===== config.mk =====
export PLATFORM = ihp-sg13g2
export DESIGN_NAME = ps2_frame_receiver
export DESIGN_NICKNAME = d
export VERILOG_FILES = /design/src/rtl/ps2_frame_receiver.sv
export SDC_FILE = /design/constraint.sdc
export NUM_CORES = 1
export LEC_CHECK = 0
export BUFFER_PORTS_ARGS = -buffer_cell sg13g2_buf_2
export CAP_MARGIN = 5
export CORE_UTILIZATION = 50
export DETAILED_ROUTE_END_ITERATION = 16
export HOLD_SLACK_MARGIN = 0.15
export PLACE_DENSITY = 0.84
export RECOVER_POWER = 25
export SLEW_MARGIN = 20
export SYNTH_ARGS = -nofsm -noshare
export SYNTH_HDL_FRONTEND = slang
export SYNTH_SLANG_ARGS = --single-unit

===== constraint.sdc =====
create_clock -name clk -period 1.1 [get_ports clk]
set_input_delay 0.11 -clock clk [delete_from_list [all_inputs] [get_ports clk]]
set_output_delay 0.11 -clock clk [all_outputs]
set_load 0.05 [all_outputs]

===== src/rtl/ps2_frame_receiver.sv =====
// ps2_frame_receiver
//
// Receives PS/2 device-to-host frames (start, 8 data bits LSB first, odd parity, stop) from the
// raw ps2_clk/ps2_data pins. It synchronises and deglitches both lines, shifts the frame in on
// each filtered falling edge of ps2_clk, and checks the start, parity and stop bits. Each good
// byte is presented with a one-cycle strobe. Each rejected frame produces a one-cycle
// frame_error pulse instead.
//
// Parameters:
//   SYNC_STAGES    - synchroniser depth per PS/2 line (>= 2)
//   FILTER_LEN     - consecutive differing samples before the filtered clock flips (>= 1)
//   TIMEOUT_CYCLES - idle clk cycles allowed between bit events inside a frame (< 2**15)
//
// Ports:
//   clk                    in   system clock, rising edge
//   rst                    in   asynchronous active-high reset
//   ps2_clk                in   raw PS/2 clock (asynchronous)
//   ps2_data               in   raw PS/2 data (asynchronous)
//   ps2_received_data      out  last good byte, held until the next good frame
//   ps2_received_data_strb out  one-cycle pulse when ps2_received_data updates
//   frame_error            out  one-cycle pulse on a rejected frame
//   busy                   out  high whenever a frame is in progress
//
// Build option:
//   PS2_WATCHDOG_EN - when defined, a frame that stalls for TIMEOUT_CYCLES between bit events is
//                     abandoned with a frame_error pulse. When undefined, a stalled frame waits
//                     indefinitely and later edges continue it.

module ps2_frame_receiver #(
  parameter int unsigned SYNC_STAGES    = 2,
  parameter int unsigned FILTER_LEN     = 4,
  parameter int unsigned TIMEOUT_CYCLES = 20000
) (
  input  logic       clk,
  input  logic       rst,
  input  logic       ps2_clk,
  input  logic       ps2_data,
  output logic [7:0] ps2_received_data,
  output logic       ps2_received_data_strb,
  output logic       frame_error,
  output logic       busy
);

  typedef enum logic [1:0] {
    StIdle,
    StData,
    StParity,
    StStop
  } state_e;

  // Wide enough to hold FILTER_LEN-1; the flip happens instead of reaching FILTER_LEN.
  localparam int unsigned FiltW = (FILTER_LEN > 1) ? $clog2(FILTER_LEN) : 1;
  localparam logic [FiltW-1:0] FiltLast = FiltW'(FILTER_LEN - 1);

  // ---------------------------------------------------------------------------------------------
  // Synchronisers (idle-high bus, so reset to 1)
  // ---------------------------------------------------------------------------------------------
  logic [SYNC_STAGES-1:0] clk_sync_q;
  logic [SYNC_STAGES-1:0] data_sync_q;
  logic                   clk_sync;
  logic                   data_sync;

  always_ff @(posedge clk or posedge rst) begin
    if (rst) begin
      clk_sync_q  <= '1;
      data_sync_q <= '1;
    end else begin
      clk_sync_q  <= {clk_sync_q[SYNC_STAGES-2:0], ps2_clk};
      data_sync_q <= {data_sync_q[SYNC_STAGES-2:0], ps2_data};
    end
  end

  assign clk_sync  = clk_sync_q[SYNC_STAGES-1];
  assign data_sync = data_sync_q[SYNC_STAGES-1];

  // ---------------------------------------------------------------------------------------------
  // Clock deglitch filter
  // ---------------------------------------------------------------------------------------------
  logic             filt_q;
  logic             filt_d;
  logic             filt_prev_q;
  logic [FiltW-1:0] filt_cnt_q;
  logic [FiltW-1:0] filt_cnt_d;
  logic             bit_event;

  always_comb begin
    filt_d     = filt_q;
    filt_cnt_d = '0;
    if (clk_sync != filt_q) begin
      if (filt_cnt_q == FiltLast) begin
        filt_d = ~filt_q;
      end else begin
        filt_cnt_d = filt_cnt_q + FiltW'(1);
      end
    end
  end

  always_ff @(posedge clk or posedge rst) begin
    if (rst) begin
      filt_q      <= 1'b1;
      filt_prev_q <= 1'b1;
      filt_cnt_q  <= '0;
    end else begin
      filt_q      <= filt_d;
      filt_prev_q <= filt_q;
      filt_cnt_q  <= filt_cnt_d;
    end
  end

  // Registered falling edge of the filtered clock; data is sampled in this same cycle.
  assign bit_event = filt_prev_q & ~filt_q;

  // ---------------------------------------------------------------------------------------------
  // Frame FSM
  // ---------------------------------------------------------------------------------------------
  state_e      state_q;
  state_e      state_d;
  logic [2:0]  bitcnt_q;
  logic [2:0]  bitcnt_d;
  logic [7:0]  shift_q;
  logic [7:0]  shift_d;
  logic        parity_q;
  logic        parity_d;
  logic [7:0]  data_q;
  logic [7:0]  data_d;
  logic        strb_q;
  logic        strb_d;
  logic        err_q;
  logic        err_d;
  logic        wd_timeout;

  always_comb begin
    state_d  = state_q;
    bitcnt_d = bitcnt_q;
    shift_d  = shift_q;
    parity_d = parity_q;
    data_d   = data_q;
    strb_d   = 1'b0;
    err_d    = 1'b0;

    unique case (state_q)
      StIdle: begin
        // A high start bit is line noise, not a frame; ignore it.
        if (bit_event && !data_sync) begin
          state_d  = StData;
          bitcnt_d = 3'd0;
        end
      end
      StData: begin
        if (bit_event) begin
          shift_d  = {data_sync, shift_q[7:1]};
          bitcnt_d = bitcnt_q + 3'd1;
          if (bitcnt_q == 3'd7) begin
            state_d = StParity;
          end
        end
      end
      StParity: begin
        if (bit_event) begin
          parity_d = data_sync;
          state_d  = StStop;
        end
      end
      StStop: begin
        if (bit_event) begin
          // Odd parity: data bits plus parity bit must contain an odd number of ones.
          if (data_sync && ((^shift_q) ^ parity_q)) begin
            data_d = shift_q;
            strb_d = 1'b1;
          end else begin
            err_d = 1'b1;
          end
          state_d = StIdle;
        end
      end
      default: begin
        state_d = StIdle;
      end
    endcase

    // Abandon a stalled frame. Never coincides with a stop event, since the watchdog
    // cannot expire in a cycle that carries a bit event.
    if (wd_timeout) begin
      state_d = StIdle;
      strb_d  = 1'b0;
      err_d   = 1'b1;
    end
  end

  always_ff @(posedge clk or posedge rst) begin
    if (rst) begin
      state_q  <= StIdle;
      bitcnt_q <= 3'd0;
      shift_q  <= 8'h00;
      parity_q <= 1'b0;
      data_q   <= 8'h00;
      strb_q   <= 1'b0;
      err_q    <= 1'b0;
    end else begin
      state_q  <= state_d;
      bitcnt_q <= bitcnt_d;
      shift_q  <= shift_d;
      parity_q <= parity_d;
      data_q   <= data_d;
      strb_q   <= strb_d;
      err_q    <= err_d;
    end
  end

  // ---------------------------------------------------------------------------------------------
  // Inter-bit watchdog
  // ---------------------------------------------------------------------------------------------
`ifdef PS2_WATCHDOG_EN
  localparam logic [14:0] WdLast = 15'(TIMEOUT_CYCLES - 1);

  logic [14:0] wd_q;
  logic [14:0] wd_d;

  always_comb begin
    wd_d = wd_q + 15'd1;
    if (state_q == StIdle || bit_event) begin
      wd_d = '0;
    end
  end

  always_ff @(posedge clk or posedge rst) begin
    if (rst) begin
      wd_q <= '0;
    end else begin
      wd_q <= wd_d;
    end
  end

  assign wd_timeout = (state_q != StIdle) && !bit_event && (wd_q == WdLast);
`else
  // Without the watchdog a truncated frame simply waits for more edges.
  logic unused_timeout_cfg;
  assign unused_timeout_cfg = ^TIMEOUT_CYCLES;
  assign wd_timeout         = 1'b0;
`endif

  // ---------------------------------------------------------------------------------------------
  // Outputs
  // ---------------------------------------------------------------------------------------------
  assign ps2_received_data      = data_q;
  assign ps2_received_data_strb = strb_q;
  assign frame_error            = err_q;
  assign busy                   = (state_q != StIdle);

endmodule


==> results.md, run 1 <==
- Status: complete, no violations
- Worst-Margin Slew: approximately 200 ps
- RD Place Congestion: between 0.4 and 0.5
- IO Count: 15
- Tapcells: 0
- Max-slew violations: 0
- Critical path arrival: between 1000 and 1500 ps
- Die W: ~100 um
- Worst-path cell with the longest stage delay: dfrbpq_1
- Antenna diode count: 0
- Critical path capture point type: flop
- Post-synthesis compound-gate area fraction: 0.0392
- Detailed Place HPWL: around 2500 um
- Area leader, netlist: dfrbpq_1
- Main combinational cell family by area after synthesis: multiplexers
- Syn-to-layout area delta: 17.2%
- CP Class: flop to flop
- Final Hold Viols: 0
- Post-synth top area share: 0.652
- Distinct cells, synth: 17
- Yosys warnings: 1
- Commonest cells in the netlist: dfrbpq_1, mux2_1, xnor2_1
- CP most frequent cell: xnor2_1
- Clock insertion delay at the later pin of the skew report: roughly 230 ps
- Detailed Route WL: roughly 3300 um
- Fin crit period: approximately 1100 ps
- Std cell rows: 17
- Sequential share of the synthesized area: 0.652
- Max Cap Viol: 0
- Overall routing resource usage: 0.0495
- Final Cycle Share: 0.998
- DR iter-0 viols: 63
- Yosys reg bits: 32
- Final #Nets: ~160
- Initial core utilization: 0.545
- Initial antenna violation count: 0
- Skew final: approximately 6.3 ps
- Die Y-Extent: 104 um
- Largest net degree at the start of global routing: 9
- XOR/XNOR share of the synthesized area: 0.0604
- Cell Pwr Density: 1370 mW/mm2
- Relative slew slack: 0.918
- Reg clk slew, reported paths: about 50 ps
- Residual DRC: 0
- H-Tree Depth: 3
- Syn Std Cell Area: between 0.002 and 0.0025 mm2
- Util after Layout: 0.639
- Layout cell share with drive strength beyond 1: 0.188
- Worst path required time: 1220 ps
- Syn avg cell area: 23.8 um2
- Synth area leaders: dfrbpq_1, mux2_1, xnor2_1, nand2_1, o21ai_1
- Ys flop type: dfrbpq_1
- Post-synthesis mux area share: 0.143
- Critical path buffers and inverters: 1
- GRT overflow: 0
- Power, Total: between 0.003 and 0.004 W
- Final setup fails: 0
- CTS tree: done
- Pins over their fanout limit: 0
- Leak pwr: about 120 nW
- Most common cell in the netlist: dfrbpq_1
- CP max FO: 5
- Max stage delay on crit path: roughly 200 ps
- Largest delay share family, worst path: XOR/XNOR gates
- Core ar.: 0.00441 mm2
- Via count: 833
- Peak Freq: ~910 MHz
- Routed len/inst: 22.4 um
- Clk buf depth: 2
- Area share of and/or/nand/nor cells after synthesis: 0.0755
- I/O Buffers: 14
- Syn Nets: 105
- Vias in the first global route: 905
- Post-Synthesis Cells: just over 100
- Crit-path cells: xnor2_1, xnor2_1, xnor2_1, mux2_1, buf_2, mux2_1
- VDD IR max: 7320 uV
- Via/cell ratio: roughly 5.6
- Worst Hold Class: input pin to asynchronous set/reset pin
- Die area: around 0.011 mm2
- Post-DRT Antenna Nets: 0
- Clk root buf: buf_2
- Number of buffers created by CTS: 9
- 1st-pass router iterations: 4
- Sink Count: 32
- RSZ-0062 raised after global routing: true
- Worst setup SP type: flop
- First-pass GRT wire length: 5660 um
## stage by stage
step                TNS [ps]  instances  hold WS [ps]  area [um2]  setup WS, ps
floorplan                  0        101           161        2400          28.5
global placement           0        134           184        2670          38.3
detailed placement         0        134           184        2670          14.2
CTS                    -73.3        145           196        2790         -18.7
global route            -666        149           203        2820         -91.2
finish                     0        149           193        2820          2.35
## cells by family (layout without fill, tap and decap cells)
kind of cell / count (synthesis) / count (layout)
xor+xnor: 10 / 10
mux: 19 / 19
flops: 32 / 32
buf+inv: 9 / 57
simple gates: 21 / 21
compound gates: 10 / 10
## per-layer routing
| layer | part of all wire | wire length [um] | vias to the layer above | GRT usage |
|---|---|---|---|---|
| Metal4 | 0.013 | 42 | 0 | 0 |
| Metal5 | 0 | 0 | - | 0 |
| Metal2 | 0.56 | 1880 | 358 | 0.139 |
| Metal3 | 0.42 | 1420 | 12 | 0.0684 |
| Metal1 | - | - | 463 | - |
## where the power goes
part           total [W]  internal (W)  switching (W)
clock network   0.000399      0.000160       0.000240
logic            0.00125      0.000652       0.000594
registers        0.00221       0.00206       0.000151
total            0.00386       0.00287       0.000984
## timing repair
item,CTS,global route
pin swaps,3,2
setup buffers,0,4
cloned,0,0
hold endpoints to repair,2,0
gates resized for setup,0,1
hold buffers,2,0
setup endpoints to repair,7,18
## layout by cell type (no fill, tap or decap)
cell,Yosys,final
dfrbpq_1,32,32
buf_2,1,25
buf_1,0,22
mux2_1,19,19
xnor2_1,10,10
nand2_1,7,7
inv_1,7,7
o21ai_1,5,5
nand3_1,4,4
a21oi_1,4,4
nor2_1,4,3
nor3_1,2,2
dlygate4sd3_1,0,2
nor2b_2,1,1
nor2_2,0,1
or2_1,1,1
or3_1,1,1
nand3b_1,1,1
a21o_1,1,1
buf_8,1,1
## sequential cells by signal, summed over array words and instances (netlist names)
name,count
shift_q,8
clk_sync_q,2
data_sync_q,2
filt_cnt_q,2
frame_error,1
state_q,2
bitcnt_q,3
ps2_received_data,8
parity_q,1
filt_q,1
filt_prev_q,1
ps2_received_data_strb,1
## path summary, 6_finish.rpt
kind / start / to / slack, ps / cells after the start
setup / recovery: shift_q[7]$_DFFE_PP0P_ / ps2_received_data[0]$_DFFE_PP0P_ / 2 / 6
hold / removal: rst / ps2_received_data[0]$_DFFE_PP0P_ / 190 / 2
setup reg to reg: shift_q[7]$_DFFE_PP0P_ / ps2_received_data[0]$_DFFE_PP0P_ / 2 / 6
hold reg to reg: clk_sync_q[0]$_DFF_PP1_ / clk_sync_q[1]$_DFF_PP1_ / 200 / 0
max in group asynchronous: rst / ps2_received_data[4]$_DFFE_PP0P_ / 630 / 3
min in group clk: clk_sync_q[0]$_DFF_PP1_ / clk_sync_q[1]$_DFF_PP1_ / 200 / 0
## area by class of cell
cell class	instances	area [um2]
inverter	7	38.1
timing repair buffer	41	361
multi-input combinational	60	769
sequential	32	1570
clock buffer	9	81.6
fill	216	1590
Power figures use the tool's default switching activity.
==> inputs of run 2 (changes only) <==
--- a/config.mk
+++ b/config.mk
@@ -12,6 +12,7 @@
 export HOLD_SLACK_MARGIN = 0.15
 export PLACE_DENSITY = 0.84
 export RECOVER_POWER = 25
+export SETUP_SLACK_MARGIN = 0.1
 export SLEW_MARGIN = 20
 export SYNTH_ARGS = -nofsm -noshare
 export SYNTH_HDL_FRONTEND = slang
==> run 2 against run 1 <==
  * The run now ends with setup timing unresolved
  * Maximum frequency fell by 2.5%
  * Flip-flop and latch count stayed put
  * Largest power group unchanged
  * Setup slack got worse by 28 ps
  * Global-route usage up 0.18 points
  * Critical endpoint is now ps2_received_data[2]$_DFFE_PP0P_
  * Die area is the same
  * First-iteration DRC count shrank 35%
  * Clock skew is 2.0 ps higher
  * Sequential share of layout area decreased by 3.2 points
  * Critical path type unchanged
==> results.md, run 2 (synthesized netlist as in run 1, its figures left out) <==
- Status: finished with violations
- Failing checks: setup timing
- Fin crit period: approximately 1100 ps
- Final worst slack: -25.4 ps
- Cell Pwr Density: about 1400 mW/mm2
- Clock power frac: 0.120
- Comb power frac: 0.344
- VDD IR max: 14500 uV
- Max-slew violations: 0
- IO Count: 15
- Max Cap Viol: 0
- Critical path arrival: between 1000 and 1500 ps
- Final Cycle Share: 1.02
- GRT overflow: 0
- Sink Count: 32
- Cell internal pwr: around 0.0031 W
- Tapcells: 0
- # fillers: between 200 and 250
- Layout cell share with drive strength beyond 1: 0.262
- CP Class: flop to flop
- Antenna diode count: 0
- Final cell count without fillers: about 160
- First-pass GRT wire length: roughly 5800 um
- DR iter-0 viols: 41
- Sw Share: 0.264
- Final #Nets: around 160
- Overall routing resource usage: 0.0513
- Std cell rows: 17
- Worst setup path end: ps2_received_data[2]$_DFFE_PP0P_
- Final setup fails: 8
- Worst path required time: 1220 ps
- RD Place Congestion: about 0.47
- Via/cell ratio: roughly 5.5
- Relative slew slack: 0.909
- Clock insertion delay at the later pin of the skew report: approximately 240 ps
- Power, Total: approximately 0.0042 W
- Leak pwr: approximately 110 nW
- Final TNS setup: -122 ps
- Critical path capture point type: flop
- Largest net degree at the start of global routing: 9
- Detailed Route WL: around 3500 um
- Residual DRC: 0
- Number of buffers created by CTS: 9
- Worst-Margin Slew: around 230 ps
- Routed len/inst: around 21 um
- Initial core utilization: 0.545
- Die Y-Extent: between 100 and 150 um
- Die W: around 100 um
- Clk root buf: buf_2
- Die area: between 0.01 and 0.015 mm2
- 1st-pass router iterations: 4
- Via count: 903
- Commonest non-fill, non-tap cell in the layout: buf_1
- Vias in the first global route: 957
- Worst setup SP type: flop
- Worst Hold Class: flop to flop
- I/O Buffers: 14
- Core ar.: 0.00441 mm2
- Peak Freq: 889 MHz
- Clk buf depth: 2
- Worst r2r path cells: 6
- Initial antenna violation count: 0
- Most frequent cells in the layout: buf_1, dfrbpq_1, buf_2, mux2_1, xnor2_1
- Worst hold slack: roughly 200 ps
- Reg power frac: 0.536
- Final Hold Viols: 0
- H-Tree Depth: 3
- Reg2reg end: ps2_received_data[2]$_DFFE_PP0P_
- Placed Cells: ~130
- Skew final: 8.26 ps
- R2R Setup Slk: -30 ps
- Reg-to-reg critical path startpoint: shift_q[7]$_DFFE_PP0P_
- CP max FO: 5
- CTS tree: done
- Switching Power: around 0.0011 W
- Reg clk slew, reported paths: roughly 50 ps
- Worst Setup SP: shift_q[7]$_DFFE_PP0P_
- Post-Place Worst Slack: -13.2 ps
- Post-DRT Antenna Nets: 0
- Syn-to-layout area delta: 24.8%
- Pins over their fanout limit: 0
- Detailed Place HPWL: between 2000 and 2500 um
- RSZ-0062 raised after global routing: true
run 2: changes by cell type in the layout (fill, tap and decap cells not counted):
| cell | delta |
|---|---|
| dfrbpq_1 | -4 |
| buf_1 | +11 |
| nand2_2 | +3 |
| buf_2 | +2 |
| nor3_1 | -1 |
| mux2_2 | +1 |
| dfrbpq_2 | +4 |
| a21oi_1 | -2 |
| nand2_1 | -3 |
| a21oi_2 | +2 |
| nor3_2 | +1 |
| mux2_1 | -1 |
| buf_8 | +2 |
run 2: what timing repair did:
action                     4_1_cts  5_1_grt
setup endpoints to repair       18       23
gates resized for setup          4       11
hold endpoints to repair         2        0
gates cloned                     0        0
setup buffers                    5        7
hold buffers                     2        0
pin swaps                        5       13
run 2: final cells by class:
type	count	area, um2	share of cell area
repair buffers	49	455	0.152
flip-flops and latches	32	1570	0.525
multi-input cells	60	800	0.267
clock buffers	16	132	0.0441
inverters	7	38.1	0.0127
run 2: worst max-delay path: stages (launching register included):
cell      delay, ps
dfrbpq_2        200
xnor2_1         100
xnor2_1         120
xnor2_1         140
mux2_2          230
buf_8            90
mux2_1          130
run 2: how the worst min path moves through the flow:
stage | endpoint | startpoint | cells after the start
2_1_floorplan | clk_sync_q[0]$_DFF_PP1_ | ps2_clk | 1
3_3_place_gp | clk_sync_q[1]$_DFF_PP1_ | clk_sync_q[0]$_DFF_PP1_ | 0
3_5_place_dp | data_sync_q[1]$_DFF_PP1_ | data_sync_q[0]$_DFF_PP1_ | 0
4_1_cts | data_sync_q[1]$_DFF_PP1_ | data_sync_q[0]$_DFF_PP1_ | 0
5_1_grt | data_sync_q[1]$_DFF_PP1_ | data_sync_q[0]$_DFF_PP1_ | 0
6_report | data_sync_q[1]$_DFF_PP1_ | data_sync_q[0]$_DFF_PP1_ | 0
run 2: power groups by stage:
stage	clock network, W	registers [W]	logic (W)
2_1_floorplan	0	0.00234	0.000748
4_1_cts	0.000510	0.00222	0.00131
6_report	0.000501	0.00223	0.00143
3_5_place_dp	0	0.00225	0.00120
3_3_place_gp	0	0.00223	0.00116
5_1_grt	0.000562	0.00226	0.00157
run 2: stage by stage:
stage / utilization / area (um2)
4_1_cts: 0.660 / 2910
6_report: 0.680 / 3000
3_3_place_gp: 0.607 / 2680
2_1_floorplan: - / 2410
3_5_place_dp: 0.607 / 2680
5_1_grt: 0.680 / 3000
run 2: metal layers:
metal   GRT usage  vias to the layer above  part of all wire  wire [um]
Metal1          -                      488                 -          -
Metal2      0.136                      397              0.57       1990
Metal3     0.0767                       18              0.41       1460
Metal4          0                        0             0.021         75
Metal5          0                        -                 0          0
==> inputs of run 3 (changes only) <==
--- a/config.mk
+++ b/config.mk
@@ -7,7 +7,9 @@
 export LEC_CHECK = 0
 export BUFFER_PORTS_ARGS = -buffer_cell sg13g2_buf_2
 export CAP_MARGIN = 5
-export CORE_UTILIZATION = 50
+export CELL_PAD_IN_SITES_DETAIL_PLACEMENT = 0
+export CELL_PAD_IN_SITES_GLOBAL_PLACEMENT = 2
+export CORE_UTILIZATION = 37
 export DETAILED_ROUTE_END_ITERATION = 16
 export HOLD_SLACK_MARGIN = 0.15
 export PLACE_DENSITY = 0.84
==> run 3 against run 2 <==
  * The flow now finishes without violations
  * Die area increased by 23%
  * Core utilization decreased by 20 points
  * Largest power group unchanged
  * Global-route usage shrank 1.4 points
  * Highest routed layer unchanged
  * Clock power up 24%
  * Hold slack got worse by 1.1 ps
  * Combinational power is 14% lower
  * Wire length decreased by 9.8%
  * Sequential share of layout area increased by 1.2 points
==> results.md, run 3 (synthesized netlist as in run 1, its figures left out) <==
- Status: complete, no violations
- Detailed Route WL: 3180 um
- Leak pwr: approximately 210 nW
- Die Y-Extent: ~120 um
- Final setup fails: 0
- Critical path capture point type: flop
- Peak Freq: 911 MHz
- Skew final: about 4.8 ps
- Design area: 0.00293 mm2
- Antenna diode count: 0
- I/O Buffers: 14
- Final worst slack: 2.32 ps
- CP max FO: 8
- Reg clk slew, reported paths: 40 ps
- Overall routing resource usage: 0.0373
- Most frequent cells in the layout: dfrbpq_1, buf_1, mux2_1, buf_2, xnor2_1
- Std cell rows: 20
- Crit-path cells: xnor2_1, xnor2_1, xnor2_1, mux2_1, buf_8, mux2_1
- DR iter-0 viols: 34
- CP Class: flop to flop
- Max stage delay on crit path: approximately 210 ps
- Clock insertion delay at the later pin of the skew report: about 220 ps
- IO Count: 15
- Layout cell share with drive strength beyond 1: 0.222
- RSZ-0062 raised after global routing: true
- Placed Cells: between 100 and 150
- Worst setup SP type: flop
- Final Cycle Share: 0.998
- Syn-to-layout area delta: 21.8%
- First-pass GRT wire length: about 5400 um
- Commonest non-fill, non-tap cell in the layout: dfrbpq_1
- CTS tree: done
- Number of buffers created by CTS: 9
- Max Cap Viol: 0
- Cell Pwr Density: about 1400 mW/mm2
- Worst-Margin Slew: ~220 ps
- # fillers: roughly 350
- Die W: about 120 um
- GRT overflow: 0
- Final cell count without fillers: approximately 150
- Via count: roughly 800
- H-Tree Depth: 3
- Max-slew violations: 0
- Residual DRC: 0
- Largest net degree at the start of global routing: 9
- Worst-path cell with the longest stage delay: mux2_1
- Die area: approximately 0.013 mm2
- Tapcells: 0
- Post-DRT Antenna Nets: 0
- Post-Place Worst Slack: -8.23 ps
- Sink Count: 32
- Vias in the first global route: slightly above 900
- Initial antenna violation count: 0
- CP most frequent cell: xnor2_1
- VDD IR max: a little under 7000 uV
- Final Hold Viols: 0
- Worst Hold Class: flop to flop
- DP Area: about 0.0027 mm2
- RD Place Congestion: ~0.46
- Critical path arrival: ~1200 ps
- Fin crit period: 1100 ps
- Initial core utilization: 0.397
- Clk root buf: buf_4
- Via/cell ratio: about 5.4
- Final #Nets: around 150
- Detailed Place HPWL: 2270 um
- Routed len/inst: 20.8 um
- Relative slew slack: 0.914
- Worst path required time: 1200 ps
- 1st-pass router iterations: 3
- Pins over their fanout limit: 0
- Clk buf depth: 2
- Core ar.: approximately 0.0061 mm2
-- run 3: cell types whose count changed in the layout (fill, tap and decap cells not counted), moves of 2 or more --
cell / change
nand2_1: +2
a21oi_2: -2
buf_1: -7
buf_4: +9
a21oi_1: +2
nand2_2: -2
buf_2: -12
-- run 3: layout make-up --
type	instances	area [um2]	area share
Sequential cell	32	1570	0.537
Multi-Input combinational cell	60	780	0.266
Timing Repair Buffer	40	368	0.126
Clock buffer	14	167	0.0570
Inverter	7	39.9	0.0136
-- run 3: final timing paths --
path	from	to	slack [ps]	depth (start not counted)
max in group asynchronous	rst	data_sync_q[1]$_DFF_PP1_	600	3
max	shift_q[5]$_DFFE_PP0P_	ps2_received_data[3]$_DFFE_PP0P_	2	6
min reg2reg	data_sync_q[0]$_DFF_PP1_	data_sync_q[1]$_DFF_PP1_	200	0
min in group asynchronous	rst	state_q[1]$_DFFE_PP0P_	210	2
max reg2reg	shift_q[5]$_DFFE_PP0P_	ps2_received_data[3]$_DFFE_PP0P_	2	6
min	data_sync_q[0]$_DFF_PP1_	data_sync_q[1]$_DFF_PP1_	200	0
-- run 3: repair_timing --
action | in CTS | in global routing
setup buffers | 1 | 5
pin swaps | 3 | 5
endpoints found under the hold margin | 2 | 0
setup endpoints to repair | 17 | 20
resized for setup | 2 | 4
hold buffers | 2 | 0
-- run 3: through the flow --
step                      total power (W)  setup TNS [ps]  hold WS [ps]  utilization
after global placement            0.00339               0           185        0.439
after global routing              0.00432            -531           205        0.483
after floorplan                   0.00309               0           161            -
final                             0.00408               0           199        0.483
after detailed placement          0.00342           -9.53           191        0.439
after CTS                         0.00406           -5.49           200        0.475
-- run 3: metal layers --
metal / GRT usage / routed length [um] / vias to the layer above
Metal4: 0 / 9 / 0
Metal5: 0 / 0 / -
Metal2: 0.0889 / 1680 / 354
Metal3: 0.0634 / 1490 / 4
Metal1: - / - / 465
-- run 3: power by group --
group / switching [W] / total, W / internal (W)
Sequential: 0.000150 / 0.00223 / 0.00208
Combinational: 0.000580 / 0.00123 / 0.000653
Clock: 0.000270 / 0.000619 / 0.000349
Total: 0.00100 / 0.00408 / 0.00308
-- run 3: worst max-delay path: cells and delay by family, from the launching register on --
kind / cells / cell delay (ps)
muxes: 2 / 340
DFF: 1 / 190
xor gates and xnor gates: 3 / 340
buffers and inverters: 1 / 100
